**config.mk**
```make
export PLATFORM = asap7
export DESIGN_NAME = wb_stage
export DESIGN_NICKNAME = d
export VERILOG_FILES = /design/src/rtl/wb_stage_pkg.sv /design/src/rtl/wb_regfile.sv /design/src/rtl/wb_stage.sv
export SDC_FILE = /design/constraint.sdc
export NUM_CORES = 2
export LEC_CHECK = 0
export BUFFER_PORTS_ARGS = -buffer_cell BUFx2_ASAP7_75t_R
export CAP_MARGIN = 5
export CORE_ASPECT_RATIO = 1.1
export CORE_MARGIN = 1
export CORE_UTILIZATION = 45
export CORNER = BC
export CTS_CLUSTER_SIZE = 14
export DETAILED_ROUTE_END_ITERATION = 10
export PLACE_DENSITY_LB_ADDON = 0.1
export SLEW_MARGIN = 20
export SYNTH_ARGS = -nofsm -noshare
export SYNTH_HDL_FRONTEND = slang
export SYNTH_SLANG_ARGS = --single-unit
export TNS_END_PERCENT = 30
```
**constraint.sdc**
```tcl
# times in ps, capacitances in fF
create_clock -name clk -period 1290 [get_ports clk]
set_clock_uncertainty 5 [all_clocks]
set_input_delay 129 -clock clk [delete_from_list [all_inputs] [get_ports clk]]
set_output_delay 129 -clock clk [all_outputs]
set_load 2 [all_outputs]
```
**src/rtl/wb_stage_pkg.sv**
```systemverilog
// Shared widths and debug-FSM state encoding for the write-back stage.
package wb_stage_pkg;
    localparam int REG_IDX_W = 3;
    localparam int DATA_W    = 64;
    localparam int REG_COUNT = 8;
    localparam int RD_PORTS  = 3;

    typedef enum logic [1:0] {
        DBG_IDLE    = 2'd0,
        DBG_CAPTURE = 2'd1,
        DBG_ACK     = 2'd2
    } dbg_state_t;
endpackage

```
**src/rtl/wb_regfile.sv**
```systemverilog
// 8 x 64 register file: r0 hard-wired to zero, combinational reads.
// Define WB_BYPASS_EN to forward same-cycle write data to matching reads.
module wb_regfile
    import wb_stage_pkg::*;
(
    input  logic                                 clk,
    input  logic                                 rst,
    input  logic                                 i_we,
    input  logic [REG_IDX_W-1:0]                 i_waddr,
    input  logic [DATA_W-1:0]                    i_wdata,
    input  logic [RD_PORTS-1:0][REG_IDX_W-1:0]   i_raddr,
    output logic [RD_PORTS-1:0][DATA_W-1:0]      o_rdata
);
    logic [DATA_W-1:0] r_regs [REG_COUNT];

    genvar gi;
    // r0 is never written, so it reads zero without any read-side masking.
    generate
        for (gi = 0; gi < REG_COUNT; gi++) begin : g_reg
            always_ff @(posedge clk or posedge rst) begin
                if (rst) begin
                    r_regs[gi] <= '0;
                end else if ((gi != 0) && i_we && (i_waddr == REG_IDX_W'(gi))) begin
                    r_regs[gi] <= i_wdata;
                end
            end
        end
    endgenerate

    generate
        for (gi = 0; gi < RD_PORTS; gi++) begin : g_rd
`ifdef WB_BYPASS_EN
            logic w_hit;
            assign w_hit = i_we && (i_raddr[gi] != '0) && (i_raddr[gi] == i_waddr);
            assign o_rdata[gi] = w_hit ? i_wdata : r_regs[i_raddr[gi]];
`else
            assign o_rdata[gi] = r_regs[i_raddr[gi]];
`endif
        end
    endgenerate
endmodule

```
**src/rtl/wb_stage.sv**
```systemverilog
// Write-back stage: write-data select, retire counter and debug read FSM.
// WB_BYPASS_EN (in wb_regfile) also makes the debug capture see same-cycle writes.
module wb_stage
    import wb_stage_pkg::*;
(
    input  logic                 clk,
    input  logic                 rst,
    input  logic                 NOOP_WB,
    input  logic                 ADDI_WB,
    input  logic                 MOVI_WB,
    input  logic                 LW_WB,
    input  logic                 SW_WB,
    input  logic                 SUBI_WB,
    input  logic                 WRE_WB,
    input  logic [DATA_W-1:0]    D_out_WB,
    input  logic [DATA_W-1:0]    ALU_result_WB,
    input  logic [DATA_W-1:0]    Offset_WB,
    input  logic [REG_IDX_W-1:0] rt_WB,
    input  logic [REG_IDX_W-1:0] rs_addr_ID,
    input  logic [REG_IDX_W-1:0] rt_addr_ID,
    output logic [DATA_W-1:0]    rs_data_ID,
    output logic [DATA_W-1:0]    rt_data_ID,
    input  logic                 dbg_req,
    input  logic [REG_IDX_W-1:0] dbg_addr,
    output logic                 dbg_ack,
    output logic [DATA_W-1:0]    dbg_data,
    output logic [31:0]          retire_cnt
);
    logic                               w_wr_en;
    logic [DATA_W-1:0]                  w_wdata;
    logic                               w_retire;
    logic [RD_PORTS-1:0][DATA_W-1:0]    w_rdata;
    logic                               w_unused_noop;

    dbg_state_t           r_state;
    logic [REG_IDX_W-1:0] r_dbg_addr;
    logic [DATA_W-1:0]    r_dbg_data;
    logic                 r_dbg_ack;
    logic [31:0]          r_retire_cnt;

    // A NOOP retires nothing and writes nothing; the flag carries no information here.
    assign w_unused_noop = NOOP_WB;

    assign w_wr_en  = WRE_WB && (LW_WB || MOVI_WB || ADDI_WB || SUBI_WB);
    assign w_wdata  = LW_WB   ? D_out_WB :
                      MOVI_WB ? Offset_WB : ALU_result_WB;
    assign w_retire = ADDI_WB || MOVI_WB || LW_WB || SW_WB || SUBI_WB;

    wb_regfile u_regfile (
        .clk     (clk),
        .rst     (rst),
        .i_we    (w_wr_en),
        .i_waddr (rt_WB),
        .i_wdata (w_wdata),
        .i_raddr ({r_dbg_addr, rt_addr_ID, rs_addr_ID}),
        .o_rdata (w_rdata)
    );

    always_ff @(posedge clk or posedge rst) begin
        if (rst) begin
            r_retire_cnt <= '0;
        end else if (w_retire && (r_retire_cnt != 32'hFFFF_FFFF)) begin
            r_retire_cnt <= r_retire_cnt + 32'd1;
        end
    end

    always_ff @(posedge clk or posedge rst) begin
        if (rst) begin
            r_state    <= DBG_IDLE;
            r_dbg_addr <= '0;
            r_dbg_data <= '0;
            r_dbg_ack  <= 1'b0;
        end else begin
            case (r_state)
                DBG_IDLE: begin
                    if (dbg_req) begin
                        r_dbg_addr <= dbg_addr;
                        r_state    <= DBG_CAPTURE;
                    end
                end
                DBG_CAPTURE: begin
                    r_dbg_data <= w_rdata[2];
                    r_dbg_ack  <= 1'b1;
                    r_state    <= DBG_ACK;
                end
                DBG_ACK: begin
                    if (!dbg_req) begin
                        r_dbg_ack <= 1'b0;
                        r_state   <= DBG_IDLE;
                    end
                end
                default: r_state <= DBG_IDLE;
            endcase
        end
    end

    assign rs_data_ID = w_rdata[0];
    assign rt_data_ID = w_rdata[1];
    assign dbg_ack    = r_dbg_ack;
    assign dbg_data   = r_dbg_data;
    assign retire_cnt = r_retire_cnt;
endmodule

```
---- Word-level counts from Yosys, hierarchy flattened ----
Cells that the tools add are included.
storage, ports and cells
  register bits ........................... 550
  output and inout bits ................... 225
  word-level logic and storage cells ...... 68
cells by class
  $add $sub $neg .......................... 1
  order comparisons ....................... 3
  equality and inequality tests ........... 12
  multiplexer cells ....................... 16
  bitwise logic cells ..................... 3
  reduce and logical (&&, ||, !) cells .... 21
operators with widths
  operator               number
  $bmux 64 s3            3
  $mux 64                8
  $add 32x1->32 const B  1
  $ne 32x32->1 const B   1
  $eq 3x3->1 const B     4
  $ge 4x4->1 const B     3
  $not 3->4              3
  $logic_and 1x1->1      9
  $logic_or 1x1->1       7
  $eq 3x2->1 const B     2
  $pmux 2 s3             1
  $reduce_and 2->1       3
  $mux 2                 2
  $ne 2x2->1 const B     2
  $eq 3x1->1 const B     1
  $eq 2x1->1 const B     1
  $eq 2x2->1 const B     1
  $logic_not 2->1        1
  $pmux 1 s2             1
  $reduce_bool 2->1      1
  $mux 1                 1

---- Logic depth before layout (Yosys ltp) ----
  word-level depth ........................ 5
  depth in mapped cells ................... 8
  gate-level depth less buffers ........... 5

---- Hierarchy ----
A second synthesis with hierarchy kept.
second synthesis, totals
  cell total of the unflattened synthesis .. 4300
  area total of the unflattened synthesis .. 557.218 um^2
modules (own cells, without submodules)
  module      times used  cells each  area an instance (um^2)  seq. area each (um^2)
  wb_regfile  1           3485        459.051                  169.828
  wb_stage    1           815         98.167                   38.666

---- Worst setup path before layout ----
Ideal clock, no wire load.
  kind .................................... in2out
  start ................................... in rs_addr_ID[0]
  end ..................................... out rs_data_ID[58]
  arrival time ............................ 270.7 ps
  required time ........................... 1156.0 ps
  setup slack ............................. 885.3 ps
  stages .................................. 8
  path through ............................ BUFx2 > BUFx2 > BUFx2 > NOR2x1 > AO21x1 > AO221x1 > OA21x2 > BUFx2
RTL lines
  element      RTL line        source
  from (decl)  wb_stage.sv:19  input logic [REG_IDX_W-1:0] rs_addr_ID,
  to (decl)    wb_stage.sv:21  output logic [DATA_W-1:0] rs_data_ID,

---- Final worst setup path ----
  start ................................... in rt_addr_ID[1]
  end ..................................... out rt_data_ID[24]
on the way
  cells in the longest elaborated chain, start to end .. 4
RTL lines
  element                                     RTL line          source
  from (decl)                                 wb_stage.sv:20    input logic [REG_IDX_W-1:0] rt_addr_ID,
  $not 3->4 (implied by the code)             wb_regfile.sv:37  assign o_rdata[gi] = r_regs[i_raddr[gi]];
  $bmux 64 s3                                 wb_regfile.sv:37
  $mux 64 (implied by the code) (2 in a row)  wb_regfile.sv:37
  to (decl)                                   wb_stage.sv:22    output logic [DATA_W-1:0] rt_data_ID,
No other way between the ends. The select of a mux whose other input is x is not followed.

==> flow_metrics.tcl <==
set metrics [dict create \
    drc 0 \
    final_cells 5552 \
    cts_buffers 45 \
    drv_cap 0 \
    min_from "retire_cnt[30]" \
    hold_path_class "flop to flop" \
    crit_arrival_ps 501 \
    track_usage 0.135 \
    num_rows 137 \
    die_area_sq_um 1410 \
    yosysTopAreaCellShare 0.367 \
    cts_hold_buf 0 \
    ys_async_sr_fraction 1.00 \
    rsz0062_at_grt "no" \
    ys_seq_area_frac 0.367 \
    path_max_fanout 85 \
    firstDrtPassIters 6 \
    vias 44911 \
    crit_chain "BUFx5 -> INVx2 -> AND2x2 -> AO221x1 -> OA21x2 -> BUFx2" \
    detailed_place_hpwl_microns 9090 \
    final_util 0.496 \
    cts_buffer_depth 3 \
    r2r_end "dbg_data[22]" \
    fp.coreArea_sq_um 1250 \
    ir_worst_vdd_v 0.00296 \
    grt_max_degree 123 \
    grt_first_pass_wirelength_microns 23400 \
    placed_cells 5489 \
    clkLatencyLatePin_ps 81 \
    cts.sink_count 550 \
    routedWlPerCell_microns 2.93 \
    io_buffers 437 \
    tightestPinTransition_ps 285 \
    synthCells 4644 \
    status "finished clean" \
    synth-main-ff-cell "DFFASRHQNx1" \
    crit_type "primary input to output port" \
    p_per_area_nw_per_um2 4920 \
    avgSynthCellArea_sq_um 0.122 \
    start_util 0.454 \
    slew_viol_final 0 \
    max_stage_delay_ps 112 \
    vias_per_cell 8.09 \
    syn_area_sq_um 568 \
    gp_congestion 0.557 \
    die_x_microns 35.9 \
    antenna_left 0 \
    area_growth_pct 9.19 \
    fmax_mhz 1580 \
    whs_ps 35.6 \
    n_antenna_cell 0 \
    cp_data_required_time_ps 1156 \
    setup_viol 0 \
    hold_end "retire_cnt[31]" \
    h-tree-depth 2 \
    first_global_vias 38641 \
    synth.area.top_cells "DFFASRHQNx1 37%, AO21x1 14%, NOR2x1 9.9%" \
    wl_m3_microns 7990 \
    dieHeight_microns 39.3 \
    fin_nets 5421 \
    setup.worst_path.start_class "primary input" \
    drt_iter0_markers 1260 \
    drt-total-wl_microns 16300 \
    rrSetupSlack_ps 790 \
    drive_gt1_frac 0.251 \
    ys_ff_latch 550 \
    n_fill_cell 6990 \
    r2r-start "r_dbg_addr[1]" \
    cts_resized 0 \
    root_buffer "BUFx8" \
    crit_path_top_delay_cell "AND2x2" \
    yosys_warnings 1 \
    num_io_pins 439 \
    endpoint_kind "output port" \
    synth_top_area_cell "DFFASRHQNx1" \
    hold_viol 0 \
    cts_tree "done" \
    leakagePower_nw 304 \
    cts_setup_buffers 0 \
    yosysUniqueCellTypes 31 \
    wl_m4_microns 1770 \
    top_layer_used "M6" \
    holdPathStages 1 \
    fin_crit_sh 0.492 \
    overflow 0 \
    slew_headroom 0.110 \
    wl_m2_microns 6210 \
    path_clk_slew_ps 10 \
    period_needed_ps 635 \
    worstRegToRegCells 6 \
    setup_tns_ps 0 \
]
-- worst max-delay path: cells and delay by family --
family / cells / cell delay, ps
AND/OR/NAND/NOR: 1 / 112
buffers and inverters: 3 / 114
AO/OA/AOI/OAI: 2 / 61
-- cells by family (layout without fill, tap and decap cells) --
family / count (synthesis) / count (layout) / share of synthesized area
xor gates and xnor gates: 26 / 26 / 0.00742
other: 1 / 550 / 0.0000770
AOI/OAI and AO/OA: 1740 / 1740 / 0.316
DFF: 550 / 550 / 0.367
buffers and inverters: 1023 / 1039 / 0.107
and+or+nand+nor: 1304 / 1304 / 0.202
-- layer usage --
| layer | global-route usage | up-vias |
|---|---|---|
| M2 | 0.328 | 25600 |
| M1 | - | 16033 |
| M7 | 0 | - |
| M4 | 0.0308 | 319 |
| M3 | 0.283 | 2957 |
| M6 | 0 | 0 |
| M5 | 0.0164 | 2 |
-- layout by cell type, fill, tap and decap left out, drive strengths merged, types with 196 or more instances in the layout --
master     instances
TIEHI            550
OA211            325
AO21             897
AND2             196
OA21             197
DFFASRHQN        550
BUF              537
NOR2             644
INV              499
NAND2            328
-- cell usage after synthesis, types with 5 or more instances --
cell type,instances
OR3x1,79
BUFx2,500
BUFx3,16
BUFx5,5
INVx1,498
OA21x2,197
AO21x1,897
XNOR2x2,23
AND2x2,196
DFFASRHQNx1,550
OR4x1,23
NOR2x1,644
OA211x2,325
AO221x1,126
OR5x1,8
OAI21x1,129
AND3x1,10
NAND2x1,328
OAI22x1,64
OR2x2,7
-- how the worst max path moves through the flow --
stage	start	endpoint	slack, ps	cells after the start
finish	rt_addr_ID[1]	rt_data_ID[24]	655	6
global route	rt_addr_ID[1]	rt_data_ID[24]	667	6
CTS	rs_addr_ID[1]	rs_data_ID[19]	677	6
detailed placement	rs_addr_ID[1]	rs_data_ID[19]	679	6
global placement	rs_addr_ID[1]	rs_data_ID[19]	668	6
floorplan	rst	dbg_ack	96	1
-- state kept, by name (all words and copies together), names as in the netlist --
name / flops
dbg_ack: 1
r_state: 2
u_regfile.r_regs: 448
dbg_data: 64
r_dbg_addr: 3
retire_cnt: 32
-- report_power, final --
group	switching [mW]	total, mW	internal (mW)	leakage [nW]
Combinational	0.724	1.49	0.768	227
Clock	0.255	0.563	0.307	14.5
Sequential	0.195	0.994	0.800	63.2
Total	1.17	3.05	1.87	304
-- area by class of cell --
| class | count | area [sq um] | share of cell area |
|---|---|---|---|
| clock inverters | 4 | 1.25 | 0.00202 |
| well taps | 343 | 10.0 | 0.0161 |
| inverters | 498 | 21.9 | 0.0353 |
| multi-input cells | 3070 | 300 | 0.483 |
| clock buffers | 45 | 13.7 | 0.0221 |
| repair buffers | 492 | 41.1 | 0.0663 |
| flip-flops and latches | 550 | 208 | 0.336 |
| tie cells | 550 | 24.1 | 0.0388 |
-- per-stage QoR --
step / power [mW] / area [sq um] / setup slack (ps)
final: 3.05 / 620 / 655
after global routing: 3.15 / 620 / 667
after CTS: 3.03 / 616 / 677
after detailed placement: 2.47 / 601 / 679
after global placement: 2.46 / 601 / 668
after floorplan: 2.25 / 592 / 96.3
Note: power is estimated with default switching activity, not from simulation.
